## src/rtl/rtc_time_counter.sv

```systemverilog
`default_nettype none
// +----------------------------------------------------------------------------+
// | rtc_time_counter : BCD hh:mm:ss time-of-day counter with 1 Hz prescaler,   |
// |                    validated time load and per-field set increments.       |
// | Revision 1.0                                                               |
// +----------------------------------------------------------------------------+
module rtc_time_counter #(
  parameter int CLK_DIV = 50000000,
  parameter int CNT_W   = 26
) (
  input  logic       clk,
  input  logic       rst,
  input  logic       run,
  input  logic       load,
  input  logic [7:0] ld_hh,
  input  logic [7:0] ld_mm,
  input  logic [7:0] ld_ss,
  input  logic       inc_hh,
  input  logic       inc_mm,
  output logic [7:0] hours,
  output logic [7:0] minutes,
  output logic [7:0] seconds,
  output logic       sec_tick,
  output logic       day_wrap,
  output logic       load_err
);

  localparam logic [CNT_W-1:0] c_presc_max = CNT_W'(CLK_DIV - 1);
  localparam logic [7:0]       c_hh_max    = 8'h23;
  localparam logic [7:0]       c_ms_max    = 8'h59;

  logic [CNT_W-1:0] r_presc;
  logic [7:0]       r_hh, r_mm, r_ss;
  logic             r_sec_tick, r_day_wrap, r_load_err;

  logic [CNT_W-1:0] w_presc_nxt;
  logic [7:0]       w_hh_nxt, w_mm_nxt, w_ss_nxt;
  logic             w_tick, w_inc, w_ld_ok, w_load_ok, w_advance, w_day_wrap;

  // BCD +1 with wrap to 00 once the field maximum is reached
  function automatic logic [7:0] bcd_inc(input logic [7:0] v, input logic [7:0] maxv);
    if (v == maxv)
      return 8'h00;
    else if (v[3:0] == 4'd9)
      return {v[7:4] + 4'd1, 4'd0};
    else
      return {v[7:4], v[3:0] + 4'd1};
  endfunction

  function automatic logic bcd_ok(input logic [7:0] v, input logic [3:0] max_tens);
    return (v[7:4] <= max_tens) && (v[3:0] <= 4'd9);
  endfunction

  assign w_tick    = run && (r_presc == c_presc_max);
  assign w_inc     = inc_hh | inc_mm;
  assign w_ld_ok   = bcd_ok(ld_hh, 4'd2) && (ld_hh <= c_hh_max) &&
                     bcd_ok(ld_mm, 4'd5) && bcd_ok(ld_ss, 4'd5);
  assign w_load_ok = load && w_ld_ok;
  // A tick only reaches the time registers when nothing of higher priority acts
  assign w_advance = w_tick && !w_load_ok && !w_inc;
  assign w_day_wrap = w_advance && (r_hh == c_hh_max) &&
                      (r_mm == c_ms_max) && (r_ss == c_ms_max);

  always_comb begin
    w_hh_nxt = r_hh;
    w_mm_nxt = r_mm;
    w_ss_nxt = r_ss;
    if (w_load_ok) begin
      w_hh_nxt = ld_hh;
      w_mm_nxt = ld_mm;
      w_ss_nxt = ld_ss;
    end else if (w_inc) begin
      if (inc_hh)
        w_hh_nxt = bcd_inc(r_hh, c_hh_max);
      if (inc_mm) begin
        w_mm_nxt = bcd_inc(r_mm, c_ms_max);
        w_ss_nxt = 8'h00;
      end
    end else if (w_tick) begin
      w_ss_nxt = bcd_inc(r_ss, c_ms_max);
      if (r_ss == c_ms_max) begin
        w_mm_nxt = bcd_inc(r_mm, c_ms_max);
        if (r_mm == c_ms_max)
          w_hh_nxt = bcd_inc(r_hh, c_hh_max);
      end
    end
  end

  // The prescaler wraps on a tick cycle even when an increment drops the tick
  always_comb begin
    w_presc_nxt = r_presc + CNT_W'(1);
    if (w_load_ok || !run || w_tick)
      w_presc_nxt = '0;
  end

  always_ff @(posedge clk or posedge rst) begin
    if (rst) begin
      r_presc    <= '0;
      r_hh       <= 8'h00;
      r_mm       <= 8'h00;
      r_ss       <= 8'h00;
      r_sec_tick <= 1'b0;
      r_day_wrap <= 1'b0;
      r_load_err <= 1'b0;
    end else begin
      r_presc    <= w_presc_nxt;
      r_hh       <= w_hh_nxt;
      r_mm       <= w_mm_nxt;
      r_ss       <= w_ss_nxt;
      r_sec_tick <= w_advance;
      r_day_wrap <= w_day_wrap;
      r_load_err <= load && !w_ld_ok;
    end
  end

  assign hours    = r_hh;
  assign minutes  = r_mm;
  assign seconds  = r_ss;
  assign sec_tick = r_sec_tick;
  assign day_wrap = r_day_wrap;
  assign load_err = r_load_err;

endmodule
`default_nettype wire
```

## config.mk

```make
export PLATFORM = ihp-sg13g2
export DESIGN_NAME = rtc_time_counter
export DESIGN_NICKNAME = d
export VERILOG_FILES = /design/src/rtl/rtc_time_counter.sv
export SDC_FILE = /design/constraint.sdc
export NUM_CORES = 1
export LEC_CHECK = 0
export BUFFER_PORTS_ARGS = -buffer_cell sg13g2_buf_2
export CORE_MARGIN = 35
export CORE_UTILIZATION = 57
export CTS_CLUSTER_SIZE = 4
export DETAILED_ROUTE_END_ITERATION = 16
export HOLD_SLACK_MARGIN = 0.05
export PLACE_DENSITY = 0.82
export SYNTH_ARGS = -nofsm -noshare
export SYNTH_HDL_FRONTEND = slang
export SYNTH_SLANG_ARGS = --single-unit
```

## constraint.sdc

```tcl
create_clock -name clk -period 1.95 [get_ports clk]
set_clock_uncertainty 0.2 [all_clocks]
set_input_delay 0.0975 -clock clk [delete_from_list [all_inputs] [get_ports clk]]
set_output_delay 0.0975 -clock clk [all_outputs]
set_load 0.02 [all_outputs]
```

==> results.ini, run 1 <==
[outcome]
status = completed

[logic_synthesis]
synth_most_common_cell = dfrbpq_1
yosysWarningCount = 1
yosysTopAreaCellShare_pct = 47.45
syn_nets = 383
ys_seq_elements = 53
synth_cells = 353
syn-cell-area_mm2 = 0.005472
synth_area_per_cell_um2 = 15.50
netlist_top_cells_area = dfrbpq_1 47%, nor2_1 6.8%, o21ai_1 5.6%
synthDistinctLibCells = 30
synth_ff_type = dfrbpq_1
synth_commonest_cells = 53 x dfrbpq_1, 51 x nor2_1, 34 x o21ai_1, 32 x nand2_1, 21 x xor2_1
synth_largest_area_cell = dfrbpq_1
yosysSeqAreaShare_pct = 47.45

[setup_path]
cp-end-kind = flop
crit_start = r_presc[0]$_DFF_PP0_
r2r_end = minutes[2]$_DFFE_PP0P_
timing.rr.start = r_presc[0]$_DFF_PP0_
critPathKind = reg -> reg
ff2ff_setup_slack_ns = 0.05
critPathLaunchType = flop
r2r_cells = 8
cp.required_ns = 1.86
cp.arrival_ns = 1.82
crit_fanout = 6
endpoint = minutes[2]$_DFFE_PP0P_

[global_route]
grt_pass1_wl_um = 18440
grt_overflow = 0
grt.total_usage_pct = 5.685
grt_pass1_vias = 2756
antenna_found_initial = 0
grt_max_degree = 9

[detailed_routing]
drtAntennaViolNets = 0
wl_per_cell_um = 26.15
via_count = 2934
drt-initial-drc-count = 164
drc = 0
drt-total-wl_um = 12180
firstDrtPassIters = 4
vias_per_cell = 6.296

[sta]
max_freq_mhz = 525.5
period_minus_slack_ns = 1.903
fin_ws_ns = 0.04690
period_share_pct = 97.59
setup_tns_ns = 0
setup_viol = 0
slew_viol_final = 0
slew_headroom_pct = 79.76
hold_viol_final = 0
drv_fanout = 0
tightest_slew_ns = 0.5075
hold_slack_ns = 0.1400

[floorplan]
core_area_mm2 = 0.009253
die_w_um = 168.0
start_util_pct = 59.14
die_area_mm2 = 0.02822
pin_count = 57
fp.dieH_um = 168.0
rows = 25
taps = 0

[cells_and_area]
area_growth_pct = 24.10
n_antenna_cell = 0
nets = 495
register_area_mm2 = 0.002596
fillers = 413
post_route_cells_drive_above_1_share_pct = 16.95
multiInputGateArea_mm2 = 0.002738

[placed_design]
place_ws_ns = 0.1678
hpwl_um = 9343
gp_congestion = 0.5098
port_buffers = 56

[cts]
h-tree-depth = 3
cts.reportedPaths.clkPinSlew_ns = 0.05
root_buffer = buf_4
cts.sink_count = 53
cts_tree = built
cts_buffer_depth = 2
numCtsBuffers = 9
clkLatencyLatePin_ns = 0.23

[power]
powerDensity_mw_per_mm2 = 419.7
p_leak_uw = 0.1965
irDropWorstVdd_mv = 5.185

[hold_path]
min_path_type = reg -> reg
hp-start = hours[7]$_DFFE_PP0P_

[job]
cap_violations = 0

[report_power, final]
group          internal (uW)  switching (uW)  total, uW
registers               1660             140       1800
logic                    315             331        646
clock network            175             226        401
total                   2150             696       2850
[cell usage in the layout (no fill, tap or decap), types with 12 or more instances in the layout]
cell           instances
nor2_1                51
xnor2_1               12
nand4_1               12
nand3_1               15
o21ai_1               34
xor2_1                21
dlygate4sd3_1         28
inv_1                 17
a21oi_1               17
buf_2                 61
dfrbpq_1              53
buf_1                 21
nand2_1               32
[stage by stage]
step / instances / power (uW) / util, % / area [um2]
floorplan: 353 / 2159 / - / 5472
global placement: 422 / 2385 / 66.10 / 6116
detailed placement: 422 / 2404 / 66.10 / 6116
CTS: 462 / 2859 / 72.63 / 6721
global route: 466 / 2969 / 73.39 / 6791
finish: 466 / 2850 / 73.39 / 6791
[kinds of logic after synthesis]
kind of cell    count (synthesis)  share of synthesized area [%]
mux                             3                         0.9947
xor+xnor                       33                          8.754
flops                          53                          47.45
buf+inv                        26                          3.150
simple gates                  176                          28.78
compound gates                 62                          10.87
[layout make-up]
cell class                 count  share of cell area (%)
clock buffer                   9                   1.924
clock inverter                 3                  0.2404
inverter                      14                   1.122
multi-input combinational    274                   40.32
sequential                    53                   38.23
timing repair buffer         113                   18.17
[layer usage]
metal   track usage, %  wire [um]
Metal5               0          0
Metal4               0        559
Metal3           7.918       4875
Metal2           15.64       6749
[state kept, by name (all words and copies together) (netlist names)]
name and flops:
sec_tick 1, r_presc 26, hours 8, day_wrap 1
seconds 8, load_err 1, minutes 8
[worst max-delay path, cell delays in order, from the launching register on]
cell and delay (ns):
dfrbpq_1 0.25, nand4_1 0.13, buf_2 0.11, nor4_2 0.15, and4_2 0.24, o21ai_1 0.08
xnor2_1 0.12, o21ai_1 0.10, dlygate4sd3_1 0.40
[repair_timing]
item	CTS	global route
hold endpoints to repair	30	0
setup buffers	0	4
resized for setup	0	7
hold buffers	28	0
endpoints found under the setup margin	0	2
[worst min-delay path by stage]
stage,cells after the start,slack [ns],to
2_1_floorplan,1,-0.02,load_err$_DFF_PP0_
3_3_place_gp,2,0.06,load_err$_DFF_PP0_
3_5_place_dp,2,0.06,load_err$_DFF_PP0_
4_1_cts,2,0.14,r_presc[15]$_DFF_PP0_
5_1_grt,2,0.15,r_presc[15]$_DFF_PP0_
6_report,2,0.14,hours[7]$_DFFE_PP0P_
Note: power is estimated with default switching activity, not from simulation.
==> inputs of run 2 (changes only) <==
--- a/config.mk
+++ b/config.mk
@@ -5,9 +5,11 @@
 export SDC_FILE = /design/constraint.sdc
 export NUM_CORES = 1
 export LEC_CHECK = 0
+export ABC_AREA = 1
 export BUFFER_PORTS_ARGS = -buffer_cell sg13g2_buf_2
 export CORE_MARGIN = 35
-export CORE_UTILIZATION = 57
+export CORE_UTILIZATION = 56
+export CTS_CLUSTER_DIAMETER = 200
 export CTS_CLUSTER_SIZE = 4
 export DETAILED_ROUTE_END_ITERATION = 16
 export HOLD_SLACK_MARGIN = 0.05
==> run 2 against run 1 <==
Net effect: the run now ends with setup timing unresolved; design area shrank 4.8%; via count shrank 3.3%; non-clock buffer count rose by 7; combinational power fell by 15%; register-to-register slack got worse by 0.05 ns; final cell count increased by 1.9%; routed wire length fell by 4.5%; die area is 3.0% lower; flip-flop and latch count stayed put; critical path depth is 3 higher; first-iteration DRC count grew 3.7%.
==> results.ini, run 2 <==
[floorplan]
core_area_mm2 = 0.008622  ; was 0.009253 mm2
die_area_mm2 = 0.02736  ; was 0.02822 mm2
fp.dieH_um = 165.4  ; was 168.0 um
pin_count = 57  ; unchanged
die_w_um = 165.4  ; was 168.0 um
taps = 0  ; unchanged
start_util_pct = 59.13  ; was 59.14%
rows = 24  ; was 25

[logic_synthesis]
ys_seq_elements = 53  ; unchanged
netlist_top_cells_area = dfrbpq_1 51%, nor2_1 8.0%, nand2_1 5.3%  ; was dfrbpq_1 47%, nor2_1 6.8%, o21ai_1 5.6%
yosysWarningCount = 1  ; unchanged
synthDistinctLibCells = 26  ; was 30
synth_most_common_cell = nor2_1  ; was dfrbpq_1
synth_commonest_cells = 56 x nor2_1, 53 x dfrbpq_1, 41 x inv_1, 37 x nand2_1, 25 x o21ai_1  ; was 53 x dfrbpq_1, 51 x nor2_1, 34 x o21ai_1, 32 x nand2_1, 21 x xor2_1
syn_nets = 377  ; was 383
yosysSeqAreaShare_pct = 50.93  ; was 47.45%
synth_ff_type = dfrbpq_1  ; unchanged
syn-cell-area_mm2 = 0.005098  ; was 0.005472 mm2
synth_largest_area_cell = dfrbpq_1  ; unchanged
yosysTopAreaCellShare_pct = 50.93  ; was 47.45%
synth_cells = 347  ; was 353
synth_area_per_cell_um2 = 14.69  ; was 15.50 um2

[sta]
setup_tns_ns = -0.001153  ; was 0 ns
fin_ws_ns = -0.001153  ; was 0.04690 ns
slew_viol_final = 0  ; unchanged
hold_slack_ns = 0.09488  ; was 0.1400 ns
setup_viol = 1  ; was 0
hold_viol_final = 0  ; unchanged
max_freq_mhz = 512.5  ; was 525.5 MHz
period_share_pct = 100.1  ; was 97.59%
drv_fanout = 0  ; unchanged
tightest_slew_ns = 0.2765  ; was 0.5075 ns
rsz0062_at_grt = yes
period_minus_slack_ns = 1.951  ; was 1.903 ns
slew_headroom_pct = 88.97  ; was 79.76%

[cells_and_area]
final_common_cell = buf_2  ; unchanged
multiInputGateArea_mm2 = 0.002261  ; was 0.002738 mm2
post_route_cells_drive_above_1_share_pct = 18.32  ; was 16.95%
design_area_mm2 = 0.006467  ; was 0.006791 mm2
register_area_mm2 = 0.002600  ; was 0.002596 mm2
n_antenna_cell = 0  ; unchanged
fillers = 408  ; was 413
layout_common_cells = 60 x buf_2, 55 x nor2_1, 51 x dfrbpq_1  ; was 61 x buf_2, 53 x dfrbpq_1, 51 x nor2_1
max_flop_register = r_presc  ; unchanged
largest_reg_flops = 26  ; unchanged
nets = 504  ; was 495
area_growth_pct = 26.83  ; was 24.10%

[setup_path]
cp_cell_sequence = nand2_2, nor3_2, nand4_1, nor3_2, nand4_1, nor3_2, nand3_1, buf_1, nor2_2, nand3_1, a21oi_1  ; was nand4_1, buf_2, nor4_2, and4_2, o21ai_1, xnor2_1, o21ai_1, dlygate4sd3_1
crit_fanout = 4  ; was 6
cp_top_family = simple AND/OR/NAND/NOR gates  ; unchanged
critPathLaunchType = flop  ; unchanged
max_stage_delay_ns = 0.21  ; was 0.40 ns
crit_slowest_cell = nand4_1  ; was dlygate4sd3_1
cpMostUsedCell = nor3_2  ; was o21ai_1
cp_num_buf_inv = 1  ; was 2
cp-end-kind = flop  ; unchanged
critPathKind = reg -> reg  ; unchanged
cp.required_ns = 1.85  ; was 1.86 ns
cp.arrival_ns = 1.85  ; was 1.82 ns

[detailed_routing]
wl_per_cell_um = 24.49  ; was 26.15 um
firstDrtPassIters = 4  ; unchanged
via_count = 2836  ; was 2934
drc = 0  ; unchanged
drt-total-wl_um = 11630  ; was 12180 um
drtAntennaViolNets = 0  ; unchanged
drt-initial-drc-count = 170  ; was 164
vias_per_cell = 5.971  ; was 6.296

[placed_design]
dpl-instance-area_mm2 = 0.005734  ; was 0.006116 mm2
gp_congestion = 0.5342  ; was 0.5098
port_buffers = 56  ; unchanged
hpwl_um = 8530  ; was 9343 um

[global_route]
grt_pass1_vias = 2585  ; was 2756
grt.total_usage_pct = 5.609  ; was 5.685%
antenna_found_initial = 0  ; unchanged
grt_max_degree = 9  ; unchanged
grt_pass1_wl_um = 17150  ; was 18440 um
grt_overflow = 0  ; unchanged

[cts]
cts.reportedPaths.clkPinSlew_ns = 0.05  ; about the same
numCtsBuffers = 9  ; unchanged
cts_buffer_depth = 2  ; unchanged
cts_tree = built  ; unchanged
root_buffer = buf_4  ; unchanged
h-tree-depth = 3  ; unchanged
clkLatencyLatePin_ns = 0.22  ; was 0.23 ns
cts.sink_count = 53  ; unchanged

[hold_path]
min_path_type = reg -> reg  ; unchanged

[power]
p_leak_uw = 0.1703  ; was 0.1965 uW
irDropWorstVdd_mv = 3.847  ; was 5.185 mV
powerDensity_mw_per_mm2 = 415.5  ; was 419.7 mW/mm2

[job]
cap_violations = 0  ; unchanged

[outcome]
violations = setup timing
status = finished, violations left  ; was completed

[run 2: layout make-up]
cell class	count	share of cell area [%]
Timing Repair Buffer	120	18.94
Inverter	42	3.620
Clock buffer	9	2.020
Clock inverter	3	0.2525
Sequential cell	53	40.21
Multi-Input combinational cell	248	34.96
[run 2: layer usage]
metal / wire length (um) / global-route usage [%]
Metal5: 0 / 0
Metal4: 658 / 0
Metal3: 4553 / 8.006
Metal2: 6420 / 15.22
[run 2: worst register-to-register path: cells and delay by family, from the launching register on]
kind | cells | stage delay [ns]
AO/OA/AOI/OAI | 1 | 0.09
buffers and inverters | 1 | 0.11
flip-flops | 1 | 0.19
AND/OR/NAND/NOR | 9 | 1.24
[run 2: repair_timing]
item / 4_1_cts / 5_1_grt
hold endpoints to repair: 34 / 0
endpoints found under the setup margin: 0 / 19
hold buffers: 27 / 0
setup buffers: 0 / 16
gates resized for setup: 0 / 8
[run 2: metrics by stage]
stage,util [%],total power [uW],instances,setup WS [ns]
3_3_place_gp,66.50,2248,420,0.1511
4_1_cts,73.32,2687,459,0.0001401
6_report,75.00,2687,475,-0.001153
2_1_floorplan,-,2061,347,0.1615
3_5_place_dp,66.50,2267,420,0.01028
5_1_grt,75.00,2808,475,-0.05935
[run 2: kinds of logic after synthesis]
group	count (synthesis)	share of synthesized area (%)
buffers and inverters	46	5.089
AO/OA/AOI/OAI	63	11.84
XOR/XNOR	10	2.847
flip-flops	53	50.93
AND/OR/NAND/NOR	174	28.94
multiplexers	1	0.3559
[run 2: path summary, 6_finish.rpt]
path	from	cells after the start	slack, ns	end
worst max-delay path	r_presc[0]$_DFF_PP0_	11	-0.001	r_presc[23]$_DFF_PP0_
worst min-delay path	r_presc[6]$_DFF_PP0_	2	0.09	r_presc[6]$_DFF_PP0_
worst max register to register	r_presc[0]$_DFF_PP0_	11	-0.001	r_presc[23]$_DFF_PP0_
worst min register to register	r_presc[6]$_DFF_PP0_	2	0.09	r_presc[6]$_DFF_PP0_
max in group asynchronous	rst	5	0.72	sec_tick$_DFF_PP0_
min in group asynchronous	rst	3	0.38	r_presc[20]$_DFF_PP0_
[run 2: report_power, final]
part	internal (uW)	switching, uW
combinational	243	304
sequential	1640	103
clock	175	219
total	2060	627
==> inputs of run 3 (changes only) <==
--- a/config.mk
+++ b/config.mk
@@ -14,6 +14,7 @@
 export DETAILED_ROUTE_END_ITERATION = 16
 export HOLD_SLACK_MARGIN = 0.05
 export PLACE_DENSITY = 0.82
+export REMOVE_ABC_BUFFERS = 1
 export SYNTH_ARGS = -nofsm -noshare
 export SYNTH_HDL_FRONTEND = slang
 export SYNTH_SLANG_ARGS = --single-unit
==> run 3 against run 2 <==
Net effect: the flow now finishes without violations; hold slack better by 0.012 ns; clock-buffer cell count unchanged; worst setup slack better by 0.083 ns; via count down 0.60%; first-iteration DRC count down 15%; clock power up 1%; highest routed layer unchanged.
==> results.ini, run 3 (synthesis results as in run 2) <==
[outcome]
status = completed  ; was finished, violations left

[detailed_routing]
vias_per_cell = 5.960  ; was 5.971
via_count = 2819  ; was 2836
drt-total-wl_um = 11540  ; was 11630 um
highest_layer = Metal4  ; unchanged
firstDrtPassIters = 4  ; unchanged
drt-initial-drc-count = 145  ; was 170
wl_per_cell_um = 24.39  ; was 24.49 um
drc = 0  ; unchanged
wl_metal3_um = 5040  ; was 4553 um
wl_metal4_um = 550  ; was 658 um
metal2_length_um = 5947  ; was 6420 um
drtAntennaViolNets = 0  ; unchanged

[floorplan]
die_area_mm2 = 0.02736  ; unchanged
rows = 24  ; unchanged
core_area_mm2 = 0.008622  ; unchanged
pin_count = 57  ; unchanged
start_util_pct = 59.13  ; unchanged
die_w_um = 165.4  ; unchanged
taps = 0  ; unchanged
fp.dieH_um = 165.4  ; unchanged

[cells_and_area]
largest_reg_flops = 26  ; unchanged
layout_common_cells = 58 x buf_2, 54 x nor2_1, 51 x dfrbpq_1  ; was 60 x buf_2, 55 x nor2_1, 51 x dfrbpq_1
max_flop_register = r_presc  ; unchanged
final_common_cell = buf_2  ; unchanged
fillers = 385  ; was 408
register_area_mm2 = 0.002600  ; unchanged
nets = 502  ; was 504
final_core_util_pct = 74.81  ; was 75.00%
area_growth_pct = 26.51  ; was 26.83%
multiInputGateArea_mm2 = 0.002273  ; was 0.002261 mm2
post_route_cells_drive_above_1_share_pct = 18.39  ; was 18.32%
n_antenna_cell = 0  ; unchanged

[sta]
hold_viol_final = 0  ; unchanged
setup_viol = 0  ; was 1
period_share_pct = 95.81  ; was 100.1%
slew_viol_final = 0  ; unchanged
max_freq_mhz = 535.2  ; was 512.5 MHz
slew_headroom_pct = 89.76  ; was 88.97%
period_minus_slack_ns = 1.868  ; was 1.951 ns
tightest_slew_ns = 0.2567  ; was 0.2765 ns
rsz0062_at_grt = yes  ; unchanged
drv_fanout = 0  ; unchanged

[global_route]
grt_overflow = 0  ; unchanged
grt_max_degree = 9  ; unchanged
grt.total_usage_pct = 5.503  ; was 5.609%
grt_pass1_vias = 2624  ; was 2585
antenna_found_initial = 0  ; unchanged
grt_pass1_wl_um = 16800  ; was 17150 um

[power]
powerDensity_mw_per_mm2 = 416.7  ; was 415.5 mW/mm2
power_uw = 2688  ; was 2687 uW
irDropWorstVdd_mv = 6.050  ; was 3.847 mV
p_leak_uw = 0.1752  ; was 0.1703 uW

[cts]
h-tree-depth = 3  ; unchanged
cts.reportedPaths.clkPinSlew_ns = 0.05  ; about the same
cts_tree = built  ; unchanged
numCtsBuffers = 9  ; unchanged
cts_buffer_depth = 2  ; unchanged
cts.sink_count = 53  ; unchanged
clkLatencyLatePin_ns = 0.23  ; was 0.22 ns
root_buffer = buf_4  ; unchanged

[setup_path]
critPathLaunchType = input pin  ; was flop
cp.required_ns = 1.86  ; was 1.85 ns
cp.arrival_ns = 1.78  ; was 1.85 ns
critPathKind = in -> reg  ; was reg -> reg
cp-end-kind = flop  ; unchanged
crit_fanout = 7  ; was 4
r2r_cells = 11  ; unchanged

[job]
cap_violations = 0  ; unchanged

[placed_design]
port_buffers = 56  ; unchanged
gp_congestion = 0.5341  ; was 0.5342
hpwl_um = 8548  ; was 8530 um

[hold_path]
hold_depth = 2  ; unchanged
min_path_type = reg -> reg  ; unchanged

## run 3: per-layer routing
layer	global-route usage [%]	vias to the layer above
Metal1	-	1447
Metal2	13.96	1265
Metal3	8.618	107
Metal4	0	0
Metal5	0	-
## run 3: final cells by class
type                       count  area share, %
clock buffer                   9          2.025
clock inverter                 3         0.2532
inverter                      42          3.601
multi-input combinational    248          35.25
sequential                    53          40.31
timing repair buffer         118          18.57
## run 3: final timing paths
path	from	slack (ns)	end
setup / recovery	ld_ss[2]	0.08	minutes[6]$_DFFE_PP0P_
hold / removal	r_presc[23]$_DFF_PP0_	0.11	r_presc[23]$_DFF_PP0_
max in group asynchronous	rst	0.68	r_presc[17]$_DFF_PP0_
setup reg to reg	r_presc[1]$_DFF_PP0_	0.10	r_presc[25]$_DFF_PP0_
min in group asynchronous	rst	0.34	hours[2]$_DFFE_PP0P_
hold reg to reg	r_presc[23]$_DFF_PP0_	0.11	r_presc[23]$_DFF_PP0_
## run 3: worst max-delay path: stages
cell	delay, ns
dlygate4sd3_1	0.37
buf_2	0.08
o21ai_1	0.14
nand3_1	0.13
nor3_2	0.10
nand2_1	0.09
inv_2	0.07
nor2_1	0.07
inv_1	0.07
nor2_2	0.07
nand2b_1	0.07
nand2_2	0.08
nor2_2	0.15
buf_1	0.13
a21oi_1	0.07
## run 3: metrics by stage
step | cells | setup WS [ns] | TNS [ns] | hold slack [ns] | area [um2]
after floorplan | 343 | 0.1615 | 0 | -0.01237 | 5069
after global placement | 422 | 0.1512 | 0 | 0.06034 | 5746
after detailed placement | 422 | 0.06369 | 0 | 0.06158 | 5746
after CTS | 460 | 0.02652 | 0 | 0.08901 | 6318
after global routing | 473 | -0.03498 | -0.04640 | 0.1314 | 6450
final | 473 | 0.08167 | 0 | 0.1068 | 6450
## run 3: timing repair
item	CTS	global route
hold buffers	26	0
endpoints found under the hold margin	27	0
resized for setup	0	9
setup endpoints to repair	0	21
setup buffers	0	13
## run 3: power by group
part           internal, uW  total [uW]  switching, uW
Clock                   175         398            223
Combinational           243         545            302
Sequential             1640        1750            104
